[src/rtl/fetch_stage.sv]
// Instruction fetch stage: PC register, redirect/discard FSM and IF/ID register.
// A redirect that arrives mid-fetch parks its target until the stale word returns.
module fetch_stage #(
    parameter logic [31:0] RESET_PC  = 32'h0000_0000,
    parameter logic [31:0] NOP_INSTR = 32'h0000_0013
) (
    input  logic        clk,
    input  logic        rst,
    input  logic        stallF,
    input  logic        stallD,
    input  logic        flushD,
    input  logic        pcSrcE,
    input  logic [31:0] pcTargetE,
    output logic        imemReq,
    output logic [31:0] imemAddr,
    input  logic [31:0] imemRdata,
    input  logic        imemReady,
    output logic [31:0] instrD,
    output logic [31:0] pcD,
    output logic [31:0] pcPlus4D,
    output logic        validD,
    output logic        fetchBusy
);

    typedef enum logic {
        RUN,
        DISCARD
    } state_t;

    state_t      state;
    state_t      state_next;
    logic [31:0] pc_f;
    logic [31:0] pc_next;
    logic [31:0] redir_pc;
    logic [31:0] redir_next;
    logic        delivered;

    assign imemReq   = ~rst;
    assign imemAddr  = pc_f;
    assign fetchBusy = (imemReq & ~imemReady) | (~rst & (state == DISCARD));

    always_comb begin
        state_next = state;
        pc_next    = pc_f;
        redir_next = redir_pc;
        delivered  = 1'b0;
        case (state)
            RUN: begin
                if (pcSrcE) begin
                    if (imemReady) begin
                        pc_next = pcTargetE;
                    end else begin
                        redir_next = pcTargetE;
                        state_next = DISCARD;
                    end
                end else if (imemReady && !stallF) begin
                    pc_next   = pc_f + 32'd4;
                    delivered = 1'b1;
                end
            end
            DISCARD: begin
                // the returning word belongs to the abandoned path
                if (imemReady) begin
                    pc_next    = pcSrcE ? pcTargetE : redir_pc;
                    state_next = RUN;
                end else if (pcSrcE) begin
                    redir_next = pcTargetE;
                end
            end
            default: state_next = RUN;
        endcase
    end

    always_ff @(posedge clk) begin
        if (rst) begin
            state    <= RUN;
            pc_f     <= RESET_PC;
            redir_pc <= 32'h0;
        end else begin
            state    <= state_next;
            pc_f     <= pc_next;
            redir_pc <= redir_next;
        end
    end

    always_ff @(posedge clk) begin
        if (rst) begin
            instrD   <= NOP_INSTR;
            pcD      <= 32'h0;
            pcPlus4D <= 32'h0;
            validD   <= 1'b0;
        end else if (flushD) begin
            instrD <= NOP_INSTR;
            validD <= 1'b0;
        end else if (!stallD) begin
            if (delivered) begin
                instrD   <= imemRdata;
                pcD      <= pc_f;
                pcPlus4D <= pc_f + 32'd4;
                validD   <= 1'b1;
            end else begin
                instrD <= NOP_INSTR;
                validD <= 1'b0;
            end
        end
    end

endmodule

[config.mk]
export PLATFORM = asap7
export DESIGN_NAME = fetch_stage
export DESIGN_NICKNAME = d
export VERILOG_FILES = /design/src/rtl/fetch_stage.sv
export SDC_FILE = /design/constraint.sdc
export NUM_CORES = 1
export LEC_CHECK = 0
export BUFFER_PORTS_ARGS = -buffer_cell BUFx2_ASAP7_75t_R
export CAP_MARGIN = 10
export CORE_UTILIZATION = 45
export CORNER = WC
export CTS_CLUSTER_SIZE = 14
export DETAILED_ROUTE_END_ITERATION = 8
export PLACE_DENSITY = 0.83
export SLEW_MARGIN = 10
export SYNTH_ARGS = -nofsm -noshare
export SYNTH_HDL_FRONTEND = slang
export SYNTH_SLANG_ARGS = --single-unit
[constraint.sdc]
# times in ps, capacitances in fF
create_clock -name clk -period 479 [get_ports clk]
set_input_delay 95.8 -clock clk [delete_from_list [all_inputs] [get_ports clk]]
set_output_delay 95.8 -clock clk [all_outputs]
set_load 5 [all_outputs]
# After elaboration in Yosys (flattened, before gate mapping)
# Cells that the tools add are included.
[word_totals]
input_bits = 71
out_inout_bits = 131
reg_bits = 162
[classes]
n_eq_ne = 6
reduce_logical = 6
mux = 18
addsub = 1
bitwise = 8
[ops]
columns = ["operator", "count"]
rows = [
  ["32-bit two-way mux", 9],
  ["32-bit case mux with 2 select lines", 2],
  ["32-bit by 3-bit adder with 32-bit output, second input constant", 1],
  ["3-bit AND reduction", 3],
  ["2-bit != test, second input constant", 4],
  ["1-bit two-way mux", 6],
  ["3-bit != test, second input constant", 2],
  ["1-bit NOT", 5],
  ["1-bit AND", 2],
  ["1-bit case mux with 2 select lines", 1],
  ["2-bit OR reduction", 1],
  ["1-bit logical AND", 1],
  ["1-bit zero test", 1],
  ["1-bit OR", 1],
]

# Depth between registers and ports, before layout
# Gate-level depths: netlist of the first run.
[logic_depth]
ltp_word = 6
ltp_mapped = 9
mapped_depth_nobuf = 5

# Worst setup path before layout of the first run
# OpenSTA, ideal clock, no wires.
[synth_timing]
kind = "register to register"
startpoint = "reg pc_f[6], in the netlist imemAddr[6]"
endpoint = "reg pc_f[20], in the netlist imemAddr[20]"
setup_slack_ps = -22.6
stages_incl_launch_ff = 9
period_less_slack_ps = 501.6
setup_ps = 27.6
t_arrival_ps = 474.1
n_path_buf = 3
cell_sequence = "DFFHQNx1 > OR5x1 > BUFx6f > OR4x1 > BUFx6f > OR4x1 > AOI211x1 > OA211x2 > BUFx2"
[synth_between]
elab_chain_cells = 4
[synth_lines]
columns = ["item", "line", "text"]
rows = [
  ["start, declared", "32", "logic [31:0] pc_f;"],
  ["start signal, assigned", "81", "pc_f <= pc_next;"],
  ["32-bit by 3-bit adder with 32-bit output", "57", "pc_next = pc_f + 32'd4;"],
  ["32-bit two-way mux", "56", "end else if (imemReady && !stallF) begin"],
  ["32-bit two-way mux", "49", "if (pcSrcE) begin"],
  ["32-bit case mux with 2 select lines", "47", "case (state)"],
]
# No other way between the ends. The select of a mux whose other input is x is not followed.
# A chain may end at the register's enable or synchronous reset.

# Final worst setup path of the first run
[layout_timing]
startpoint = "reg pc_f[2], in the netlist imemAddr[2]"
endpoint = "reg pc_f[20], in the netlist imemAddr[20]"
# The elaborated chain is that of the path after synthesis.

==> flow_results.org, run 1 <==
** Power
- The internal portion of the total power is 581.6 uW.
- For this design the static power due to leakage is 1.797 uW.
- Per report_power, the sequential group accounts for 42.8% of the total.
- The share of total power dissipated in the clock network is 43.5%.
- Sw Ratio :: 25.19%
- Relative contribution of combinational cells to total power :: 13.7%
- The worst-case IR drop observed on VDD is 3.187 mV.
- Switching power :: 196.5 uW
- Final Total Pwr :: 779.9 uW
- Pwr dens :: 5715 nW/um^2

** STA
- Final period util :: 97.89%
- Crit path time final :: 468.9 ps
- Setup repair after global routing left no endpoint under its margin.
- Total setup violations reported at the end of the flow :: 0
- Hold Vio Cnt, Final :: 0
- Headroom to the max-slew limit came out at 45.22%.
- Maximum clock skew at final layout :: 10.34 ps
- The max-slew violation total from the final report was 0.
- F_max :: 2133 MHz
- Setup total negative slack on the finished layout was measured at 0 ps.
- Least-Margin Pin Slew :: 175.3 ps

** Logic synthesis
- Library cell with the largest summed area after synthesis :: DFFHQNx1_ASAP7_75t_R
- Unique masters post-synth :: 36
- In the synthesized netlist, the number of instances is 1000.
- In this run the cell area of the synthesized design comes to 120.0 sq um.
- Sequential elements use 38.90% of the synthesized area.
- After synthesis, the cell types taking the most area are DFFHQNx1_ASAP7_75t_R 39%, BUFx2_ASAP7_75t_R 10%, OA211x2_ASAP7_75t_R 9.6%.
- Averaged over all synthesized cells, the footprint is 0.1200 sq um.
- The synthesized design contains 160 register bits.
- The number of nets handed over by synthesis was 1071.
- Warning count from the yosys run :: 1
- Share of Yosys cell area claimed by the top area cell type :: 38.90%

** Finish
- Most used cells in the layout excluding fill and tap cells :: 248 x BUFx2_ASAP7_75t_R, 159 x DFFHQNx1_ASAP7_75t_R, 156 x INVx1_ASAP7_75t_R
- From synthesis to final layout, the design area changed by 13.77%.
- Most common cell after layout, fill and taps aside :: BUFx2_ASAP7_75t_R
- Fraction of final layout cells with drive strength greater than 1 :: 42.60%
- The finished cells cover 136.5 sq um.
- In the final design database the tool counted 1173 nets.
- Ant diodes :: 0
- Non-filler cells in the finished layout :: 1235

** Global route
- The via count of the first global-routing pass came to 7972.
- Entering global routing, the biggest net connects 55 pins.
- Global router's overall resource usage :: 9.599%
- First-pass GRT wire length :: 4196 microns
- For this run the aggregate overflow at the end of global routing stands at 0.

** Critical path
- Biggest cell delay along the critical path :: 99 ps
- Critical-path maximum fanout :: 7
- Top cell by count, worst path :: OR4x1_ASAP7_75t_R
- STA classifies the critical path endpoint as a flip-flop.
- Sum of buffers and inverters on the critical path :: 0
- Traced cell by cell, the critical path runs through OR5x1 -> OR4x1 -> OR4x1 -> AOI211x1 -> OA211x2.
- Arrival time at the worst endpoint :: 570 ps
- The worst setup path is launched from a flip-flop.
- The critical path is of the reg2reg type.
- Critical path data required time :: 580 ps
- Family with the most delay on the worst path :: simple AND/OR/NAND/NOR gates
- On the critical path, the stage with the largest delay is an instance of DFFHQNx1_ASAP7_75t_R.

** Die
- Total die area :: 335.8 sq um
- Horiz. Die Dim :: 18.33 microns
- The floorplan step set the die height to 18.33 microns.
- The initial utilization of the core area, before any placement, comes to 45.55%.
- Area inside the core boundary :: 263.3 sq um
- Number of ports placed on the die boundary :: 202
- Number of rows in the core area :: 60

** Detailed routing
- Vias :: 9072
- In the routed design, unresolved DRC markers number 0.
- Mean routed wirelength per cell :: 2.232 microns
- Violation count after the first detailed-route iteration :: 291
- DR WL M3 :: 1250 microns
- Number of vias per cell :: 7.346
- In the final routing, the length of wire on M2 measures 1053 microns.
- The count of nets left with antenna violations once routing finished came out at 0.
- M4 routed wirelength :: 330 microns
- Overall routed net length :: 2756 microns
- The pre-antenna-repair detailed-routing pass consisted of 4 iterations.

** Clocking
- CTS root buffer :: BUFx4_ASAP7_75t_R
- Counting along the longest clock path gives a buffer depth of 2.
- TritonCTS built the clock tree.
- TritonCTS buffer count :: 17
- The clock drives 160 sinks.
- Clk Latency, worst-skew pair :: 127 ps
- CTS built an H-tree with a depth of 4.
- Clk pin slew, worst setup/hold paths :: 25 ps

** Job
- Max-capacitance violation count :: 0

** Run status
- Status :: finished, final reports clean

** Place
- Total of buffers placed on input and output ports :: 201
- HPWL reported at the end of detailed placement :: 2071 microns
- The placed instances occupy a cell area of 129.6 sq um.
- Weighted congestion at the end of routability-driven global placement :: 0.5547
- Total placed cells including tap cells :: 1202

** Hold path
- Worst hold path type :: in2reg
## stage by stage
step                setup slack (ps)  hold slack [ps]  util [%]
CTS                            18.64            12.50     51.83
detailed placement             1.654            88.58     49.21
finish                         10.09            14.84     51.83
global placement               2.934            87.94     49.21
global route                   3.815            7.844     51.83
floorplan                     -21.27            82.35         -
## sequential cells by signal (all words and copies together) (netlist names)
name,cells
state,1
redir_pc,32
imemAddr,32
pcPlus4D,30
validD,1
instrD,32
pcD,32
## repair_timing
action | 4_1_cts | 5_1_grt
setup buffers | 1 | 0
hold buffers | 0 | 0
endpoints found under the setup margin | 1 | 0
resized for setup | 1 | 0
## cell families (layout without fill, tap and decap cells)
| logic type | Yosys count | after routing | share of synthesized area, % |
|---|---|---|---|
| XOR/XNOR | 7 | 7 | 0.9359 |
| buffers and inverters | 333 | 448 | 16.69 |
| AO/OA/AOI/OAI | 252 | 252 | 24.70 |
| flip-flops | 160 | 160 | 38.90 |
| AND/OR/NAND/NOR | 248 | 248 | 18.78 |
## power by group through the flow
stage / clock, uW / sequential [uW] / combinational, uW
2_1_floorplan: 0 / 345 / 86.1
3_3_place_gp: 0 / 345 / 105
3_5_place_dp: 0 / 345 / 106
4_1_cts: 340 / 334 / 107
5_1_grt: 350 / 334 / 112
6_report: 339 / 334 / 107
## path summary, 6_finish.rpt
| path | startpoint | endpoint | slack, ps | cells after the start |
|---|---|---|---|---|
| worst max register to register | imemAddr[2] | imemAddr[20] | 10 | 5 |
| worst max-delay path | imemAddr[2] | imemAddr[20] | 10 | 5 |
| worst min register to register | pcD[2] | pcD[2] | 89 | 1 |
| worst min-delay path | imemReady | state | 15 | 3 |
## worst reg2reg max path: cells and delay by family, from the launching register on
| kind | cells | stage delay (ps) |
|---|---|---|
| simple gates | 3 | 275 |
| flops | 1 | 99 |
| compound gates | 2 | 71 |
## area by class of cell
cell class,instances,area [sq um]
clock inverter,8,1.064
inverter,157,6.896
multi-input combinational,507,53.28
timing repair buffer,259,19.33
sequential,160,46.67
clock buffer,24,5.730
fill,1295,126.8
tap,120,3.499
## per-layer routing
| metal | global-route usage, % | part of all wire [%] | vias to the layer above |
|---|---|---|---|
| M1 | - | - | 3452 |
| M2 | 23.43 | 38 | 4775 |
| M3 | 17.71 | 45 | 703 |
| M4 | 3.021 | 12 | 142 |
| M5 | 3.085 | 4.4 | 0 |
| M6 | 0 | 0 | 0 |
| M7 | 0 | 0 | - |
## synthesized netlist by cell type, drive strengths merged
cell type    n
OA31         1
OA21        19
OAI21       13
NOR2        24
AND5         3
AOI21        6
XOR2         1
AND2        37
XNOR2        6
OR3         27
AO21        45
OA211       99
AO22        38
NAND2       91
BUF        176
NAND3        1
AOI211       5
OAI22        1
AO32         6
AO31         1
DFFHQN     160
OR4         19
AO222        1
OR2         14
AO221       14
AOI221       3
NOR3         1
AND3        20
INV        157
AND4         5
OR5          6
(Power assumes the default switching activity.)
==> run 2, diff against run 1 <==
--- a/config.mk
+++ b/config.mk
@@ -7,6 +7,7 @@
 export LEC_CHECK = 0
 export BUFFER_PORTS_ARGS = -buffer_cell BUFx2_ASAP7_75t_R
 export CAP_MARGIN = 10
+export CORE_MARGIN = 1.2
 export CORE_UTILIZATION = 45
 export CORNER = WC
 export CTS_CLUSTER_SIZE = 14
==> run 2 against run 1 <==
Global-route usage fell by 0.34 points. Critical path type is now reg2out. Hold slack got worse by 0.87 ps. Sequential cell count did not move. Core utilization rose by 0.59 points. Critical endpoint is now fetchBusy. Sequential share of layout area rose by 0.19 points. Via count fell by 2.1%. First-iteration DRC count fell by 27%. Largest cell class unchanged. Non-clock buffer count rose by 1.
==> flow_results.org, run 2 (same netlist as run 1, synthesis figures left out) <==
** STA
- Maximum clock skew at final layout :: 8.069 ps (-2.272 ps)
- RSZ-0062 raised after global routing :: no
- The shortest period the worst path allows is 465.3 ps (-3.643 ps).
- The worst slew slack as a fraction of its limit is 47.49% (+2.3 points).
- Number of pins with negative max-slew slack in the final report :: 0 (unchanged)
- Total setup violations reported at the end of the flow :: 0 (unchanged)
- Hold Vio Cnt, Final :: 0 (unchanged)
- The maximum achievable frequency came to 2149 MHz (+0.78%).
- Final period util :: 97.13% (-0.76 points)
- Least-Margin Pin Slew :: 168.0 ps (-7.263 ps)
- Setup TNS :: 0 ps (unchanged)

** Place
- The total instance count after detailed placement was 1200 (-0.17%).
- The post-detailed-placement half-perimeter wirelength is 2060 microns (-0.56%).
- Total of buffers placed on input and output ports :: 201 (unchanged)
- The global placement routability congestion came to 0.5513 (-0.61%).

** Power
- The leakage power is 1.783 uW (-0.76%).
- Peak supply drop :: 3.090 mV (-3.0%)
- The total power density per cell area is 5424 nW/um^2 (-5.1%).

** Critical path
- STA classifies the critical path startpoint as a flip-flop.
- Crit. End Element :: output pin
- Arrival time at the worst endpoint :: 369 ps (-201 ps)
- Worst setup path class :: reg2out
- Critical path data required time :: 383 ps (-197 ps)
- Critical-path maximum fanout :: 9 (+2)

** Die
- Number of rows in the core area :: 59 (-1.7%)
- Horiz. Die Dim :: 18.73 microns (+2.2%)
- The starting utilization of the core area is 46.33% (+0.77 points).
- Height of the die :: 18.73 microns (+2.2%)
- The area of the die is 350.7 sq um (+4.4%).
- Area inside the core boundary :: 258.9 sq um (-1.7%)
- The top-level port count came to 202 (unchanged).

** Clocking
- CTS H-Tree Depth :: 4 (unchanged)
- Clk pin slew, worst setup/hold paths :: 25 ps (about the same)
- The CTS buffer count came to 17 (unchanged).
- TritonCTS clock tree :: built
- Clk Latency, worst-skew pair :: 125 ps (-2 ps)
- Number of sinks driven by the clock tree :: 160 (unchanged)
- Buffers from clock root to sink, at most :: 2 (unchanged)
- CTS root buffer :: BUFx4_ASAP7_75t_R

** Global route
- M4 capacity usage during global routing :: 3.611% (+0.59 points)
- First-pass GRT wire length :: 4137 microns (-1.4%)
- M3 usage :: 17.21% (-0.50 points)
- Global routing M2 resource utilization :: 21.69% (-1.7 points)
- Via count of the first global-routing pass :: 7861 (-1.4%)
- Global route total overflow :: 0 (unchanged)
- Global router's overall resource usage :: 9.256% (-0.34 points)
- The maximum number of pins on one net before global-route repair was 53 (-3.6%).
- Most utilized layer in the global route result :: M2

** Detailed routing
- TritonRoute pass-1 iters :: 4 (unchanged)
- Violation count after the first detailed-route iteration :: 211 (-27%)
- Antenna-violating nets left :: 0 (unchanged)
- DRC viols :: 0 (unchanged)
- Number of vias per cell :: 7.196 (-2.0%)
- The count of vias placed by the detailed router was 8880 (-2.1%).
- Overall routed net length :: 2762 microns (+0.22%)
- The routed length per placed instance is 2.238 microns (+0.30%).

** Finish
- Fraction of final layout cells with drive strength greater than 1 :: 42.74% (+0.14 points)
- Non-filler cells in the finished layout :: 1234 (-0.081%)
- The library cells used most frequently in the layout, excluding fill and tap cells, are 244 x BUFx2_ASAP7_75t_R, 159 x DFFHQNx1_ASAP7_75t_R, 155 x INVx1_ASAP7_75t_R.
- Area added between synthesis and finish :: 13.14%
- Ant diodes :: 0 (unchanged)
- Most common cell after layout, fill and taps aside :: BUFx2_ASAP7_75t_R
- The post-layout utilization of the core is 52.41% (+0.59 points).
- Fill cell instance count of the final layout :: 1361 (+5.1%)
- The number of nets in the finished design came to 1174 (+0.085%).

** Job
- The number of max-capacitance violations reported is 0 (unchanged).

** Run status
- Status :: finished, final reports clean

** Hold path
- Worst hold path type :: in2reg
run 2: cell types whose count changed in the layout (fill, tap and decap cells not counted), moves of 2 or more:
cell,before,now
BUFx6f_ASAP7_75t_R,3,7
BUFx10_ASAP7_75t_R,19,16
BUFx2_ASAP7_75t_R,248,244
INVx3_ASAP7_75t_R,2,4
BUFx24_ASAP7_75t_R,4,2
BUFx4f_ASAP7_75t_R,0,2
BUFx5_ASAP7_75t_R,4,1
INVx6_ASAP7_75t_R,2,4
BUFx3_ASAP7_75t_R,4,8
run 2: final timing paths:
kind / start / endpoint / slack (ps) / cells past startpoint
setup / recovery: state / fetchBusy / 14 / 3
hold / removal: imemReady / state / 14 / 3
setup reg to reg: imemAddr[5] / imemAddr[17] / 15 / 6
hold reg to reg: pcPlus4D[29] / pcPlus4D[29] / 90 / 1
run 2: through the flow:
step	instance area [sq um]	power [uW]	setup WS, ps	hold slack [ps]
5_1_grt	135.7	753.2	0.08238	10.12
3_3_place_gp	129.7	450.4	3.504	89.78
2_1_floorplan	120.1	430.7	-21.27	82.35
3_5_place_dp	129.7	451.0	1.387	89.25
6_report	135.7	736.1	13.73	13.96
4_1_cts	135.6	737.3	6.549	10.92
run 2: area by class of cell:
cell class	count	area [sq um]	area share, %
flip-flops and latches	160	46.67	34.39
well taps	118	3.441	2.535
multi-input cells	507	53.28	39.26
clock buffers	21	4.476	3.298
repair buffers	260	19.62	14.46
inverters	157	6.911	5.092
clock inverters	11	1.312	0.9669
run 2: where the power goes:
part           leakage (uW)  switching (uW)  internal, uW  total [uW]
logic                  1.25            60.3          45.7         107
clock network         0.112             130           165         295
registers             0.423            7.42           326         334
run 2: critical path: stages (launching register included):
cell and delay [ps]:
DFFHQNx2_ASAP7_75t_R 122, INVx2_ASAP7_75t_R 37, OA21x2_ASAP7_75t_R 41, BUFx2_ASAP7_75t_R 42
run 2: repair_timing:
item	CTS	global route
endpoints found under the setup margin	1	1
gates resized for setup	2	0
setup buffers	0	2
hold buffers	0	0
pin swaps	0	0
endpoints found under the hold margin	0	0
run 2: per-layer routing:
layer / up-vias / wire, microns
M7: - / 0
M6: 0 / 0
M5: 0 / 137
M4: 132 / 360
M3: 681 / 1230
M2: 4613 / 1033
M1: 3454 / -
==> run 3, diff against run 2 <==
--- a/config.mk
+++ b/config.mk
@@ -5,6 +5,7 @@
 export SDC_FILE = /design/constraint.sdc
 export NUM_CORES = 1
 export LEC_CHECK = 0
+export ABC_AREA = 1
 export BUFFER_PORTS_ARGS = -buffer_cell BUFx2_ASAP7_75t_R
 export CAP_MARGIN = 10
 export CORE_MARGIN = 1.2
@@ -12,7 +13,7 @@
 export CORNER = WC
 export CTS_CLUSTER_SIZE = 14
 export DETAILED_ROUTE_END_ITERATION = 8
-export PLACE_DENSITY = 0.83
+export PLACE_DENSITY = 0.82
 export SLEW_MARGIN = 10
 export SYNTH_ARGS = -nofsm -noshare
 export SYNTH_HDL_FRONTEND = slang
==> run 3 against run 2 <==
Final area is 4.5% higher. Synthesized area up 1.7%. Sequential share of layout area decreased by 1.5 points. Critical path depth grew 3. Critical path type is now reg2reg. Non-clock buffer count decreased by 37. Total power rose by 0.88%. Routed wire length increased by 1.4%. Synthesized cell count decreased by 1.4%. Via count grew 1.6%. Critical endpoint is now pcPlus4D[30]. Largest power group unchanged.
==> flow_results.org, run 3 <==
** Die
- The core area is 265.9 sq um (+2.7%).
- The starting utilization of the core area came to 45.88% (-0.45 points).
- Number of ports placed on the die boundary :: 202 (unchanged)
- Horiz. Die Dim :: 18.87 microns (+0.74%)
- The area of the die came to 355.9 sq um (+1.5%).
- Number of rows in the core area :: 60 (+1.7%)
- The vertical die dimension was 18.87 microns (+0.74%).

** Clocking
- Number of sinks driven by the clock tree :: 160 (unchanged)
- CTS H-Tree Depth :: 4 (unchanged)
- Clk Latency, worst-skew pair :: 130 ps (+5 ps)
- The maximum root-to-sink buffer count came to 2 (unchanged).
- CTS root buffer :: BUFx4_ASAP7_75t_R
- The post-CTS repair timing setup buffer count came to 0 (unchanged).
- TritonCTS clock tree :: built
- Clk pin slew, worst setup/hold paths :: 26 ps (about the same)
- The post-cts resize count is 0 (-2).
- TritonCTS buffer count :: 17 (unchanged)
- The number of hold buffers added after CTS came to 0 (unchanged).

** Global route
- The global route total overflow came to 0 (unchanged).
- The maximum number of pins on one net before global-route repair was 61 (+15%).
- The overall fraction of global-route tracks in use came to 9.327% (+0.071 points).
- The first-pass GRT wire length is 4365 microns (+5.5%).
- Via count of the first global-routing pass :: 8453 (+7.5%)

** Place
- HPWL reported at the end of detailed placement :: 2155 microns (+4.6%)
- The count of buffers from port buffering came to 201 (unchanged).
- Cell Area, Placed :: 136.2 sq um (+5.0%)
- Weighted congestion at the end of routability-driven global placement :: 0.5670 (+2.8%)

** Logic synthesis
- The area share of xor/xnor cells in the synthesized design came to 1.984% (+1.0 points).
- Among all cell types in the netlist, the one instantiated most often is INVx1_ASAP7_75t_R.
- The number of nets produced by synthesis is 1057 (-1.3%).
- Warning count from the yosys run :: 1 (unchanged)
- Most used flip-flop cell after synthesis :: DFFHQNx1_ASAP7_75t_R
- Register area share after synthesis :: 38.24% (-0.66 points)
- The number of distinct standard cells referenced by the synthesized netlist was 31 (-14%).
- Ranked by total cell area, the synthesized netlist is headed by DFFHQNx1_ASAP7_75t_R 38%, OA21x2_ASAP7_75t_R 8.9%, INVx1_ASAP7_75t_R 6.0%.
- Dominant combinational cell family by area after synthesis :: compound AO/OA/AOI/OAI gates
- The synthesized flop and latch total was 160 (unchanged).
- The fraction of the mapped netlist area in compound gates is 28.51% (+3.8 points).
- Of all cell types, the one taking the most synthesized area is DFFHQNx1_ASAP7_75t_R.
- Avg Synthesized Cell Area :: 0.1237 sq um (+3.2%)
- The cell area after technology mapping came to 122.0 sq um (+1.7%).
- The share of async-settable or async-resettable flops after synthesis was 0% (unchanged).
- Simple logic cell fraction of the synthesized area :: 20.11% (+1.3 points)
- By count the netlist is led by 167 x INVx1_ASAP7_75t_R, 160 x DFFHQNx1_ASAP7_75t_R, 106 x OA21x2_ASAP7_75t_R, 77 x NAND2x1_ASAP7_75t_R, 75 x AO21x1_ASAP7_75t_R.
- The adder-cell share of the synthesized area came to 0% (unchanged).
- Number of instances in the synthesized netlist :: 986 (-1.4%)
- The area share of the leading cell type in the synthesized netlist came to 38.24% (-0.66 points).

** Critical path
- The largest fanout on the critical path is 48 (+39).
- STA classifies the critical path startpoint as a flip-flop.
- Critical path data required time :: 593 ps (+210 ps)
- By startpoint and endpoint, the worst setup path is classified as reg2reg.
- The register-to-register setup slack is 35 ps (+20 ps).
- Crit. End Element :: flip-flop
- Arrival time at the worst endpoint :: 558 ps (+188 ps)

** Detailed routing
- The number of search-and-repair iterations in the first detailed-routing pass is 4 (unchanged).
- The routed length per placed instance is 2.166 microns (-3.2%).
- The count of vias placed by the detailed router is 9019 (+1.6%).
- The via density per instance was 6.975 (-3.1%).
- Antenna-violating nets left :: 0 (unchanged)
- The total wirelength of the detailed-routed design was 2801 microns (+1.4%).
- The DRC violation count after routing is 0 (unchanged).
- The number of violations reported at the end of detailed-routing iteration 0 was 206 (-2.4%).

** Finish
- The number of antenna cells inserted is 0 (unchanged).
- The area growth from synthesis to layout is 16.22%.
- Most used cells in the layout excluding fill and tap cells :: 215 x BUFx2_ASAP7_75t_R, 165 x INVx1_ASAP7_75t_R, 160 x DFFHQNx1_ASAP7_75t_R
- Fraction of final layout cells with drive strength greater than 1 :: 39.98% (-2.8 points)
- The number of nets in the finished design is 1232 (+4.9%).
- Post-route cell area :: 141.8 sq um (+4.5%)
- Most common cell after layout, fill and taps aside :: BUFx2_ASAP7_75t_R

** Power
- The peak supply drop was 5.179 mV (+68%).
- Pwr dens :: 5237 nW/um^2 (-3.4%)
- The post-layout total power is 742.6 uW (+0.88%).
- The leakage power came to 1.825 uW (+2.3%).

** STA
- The slew at the pin with the worst max-slew slack was 233.2 ps (+65.18 ps).
- F_max :: 2255 MHz (+4.9%)
- Number of pins with negative max-slew slack in the final report :: 0 (unchanged)
- Maximum clock skew at final layout :: 13.69 ps (+5.623 ps)
- Setup repair after global routing left no endpoint under its margin.
- The total negative slack for setup checks came to 0 ps (unchanged).
- The worst slew slack as a fraction of its limit is 27.12% (-20 points).
- The fraction of the cycle the final worst path needs came to 92.59% (-4.5 points).
- Total setup violations reported at the end of the flow :: 0 (unchanged)
- Crit path time final :: 443.5 ps (-21.77 ps)
- Hold Vio Cnt, Final :: 0 (unchanged)

** Hold path
- Worst hold path type :: in2reg

** Job
- Max-capacitance violation count :: 0 (unchanged)

** Run status
- Status :: finished, final reports clean
## run 3: changes by cell type in the layout (fill, tap and decap cells not counted), sizes merged, moves of 19 or more
| cell | delta |
|---|---|
| OA211 | -88 |
| OA21 | +87 |
| AOI21 | +56 |
| NOR2 | +45 |
| AO22 | -38 |
| BUF | -35 |
| AO21 | +30 |
| OR3 | -25 |
| AND2 | +24 |
| AO32 | +23 |
| OR4 | -19 |
## run 3: layer usage
layer | vias up | track usage (%) | wire [microns]
M4 | 100 | 5.307 | 373
M1 | 3543 | - | -
M5 | 0 | 2.185 | 85
M2 | 4775 | 20.66 | 1044
M3 | 601 | 17.64 | 1298
M6 | 0 | 0 | 0
M7 | - | 0 | 0
## run 3: final timing paths
check | startpoint | to | depth (start not counted)
min | pcTargetE[8] | imemAddr[8] | 3
max reg2reg | state | pcPlus4D[30] | 6
max | state | pcPlus4D[30] | 6
min reg2reg | pcPlus4D[6] | pcPlus4D[6] | 1
## run 3: power by group
| part | leakage [uW] | switching (uW) | internal [uW] | total [uW] |
|---|---|---|---|---|
| clock | 0.108 | 126 | 165 | 290 |
| sequential | 0.420 | 11.0 | 326 | 338 |
| combinational | 1.30 | 67.6 | 45.9 | 115 |
| total | 1.83 | 204 | 537 | 743 |
## run 3: final cells by class
cell class	instances	area (sq um)
fillers	1330	124.1
flip-flops and latches	160	46.66
multi-input cells	587	61.75
well taps	120	3.499
clock buffers	23	4.607
repair buffers	223	16.62
clock inverters	8	0.9914
inverters	172	7.669
## run 3: critical path, stage by stage (launching register included)
cell                  delay (ps)
DFFHQNx1_ASAP7_75t_R          90
INVx2_ASAP7_75t_R             29
NOR2x2_ASAP7_75t_R            35
AND3x1_ASAP7_75t_R            65
BUFx6f_ASAP7_75t_R            57
BUFx5_ASAP7_75t_R             87
AOI21x1_ASAP7_75t_R           25
## run 3: logic make-up (layout without fill, tap and decap cells)
| logic type | Yosys count | after routing |
|---|---|---|
| AOI/OAI and AO/OA | 315 | 315 |
| and+or+nand+nor | 257 | 257 |
| buffers and inverters | 239 | 426 |
| DFF | 160 | 160 |
| xor gates and xnor gates | 15 | 15 |
## run 3: per-stage QoR
step | instances | utilization (%) | setup WS [ps] | hold WS (ps)
after floorplan | 986 | - | 98.46 | 75.57
after global placement | 1262 | 51.21 | 39.00 | 78.39
after detailed placement | 1262 | 51.21 | 35.20 | 80.17
after CTS | 1293 | 53.32 | 41.03 | 10.12
after global routing | 1293 | 53.32 | 25.25 | 4.100
final | 1293 | 53.32 | 35.50 | 8.387
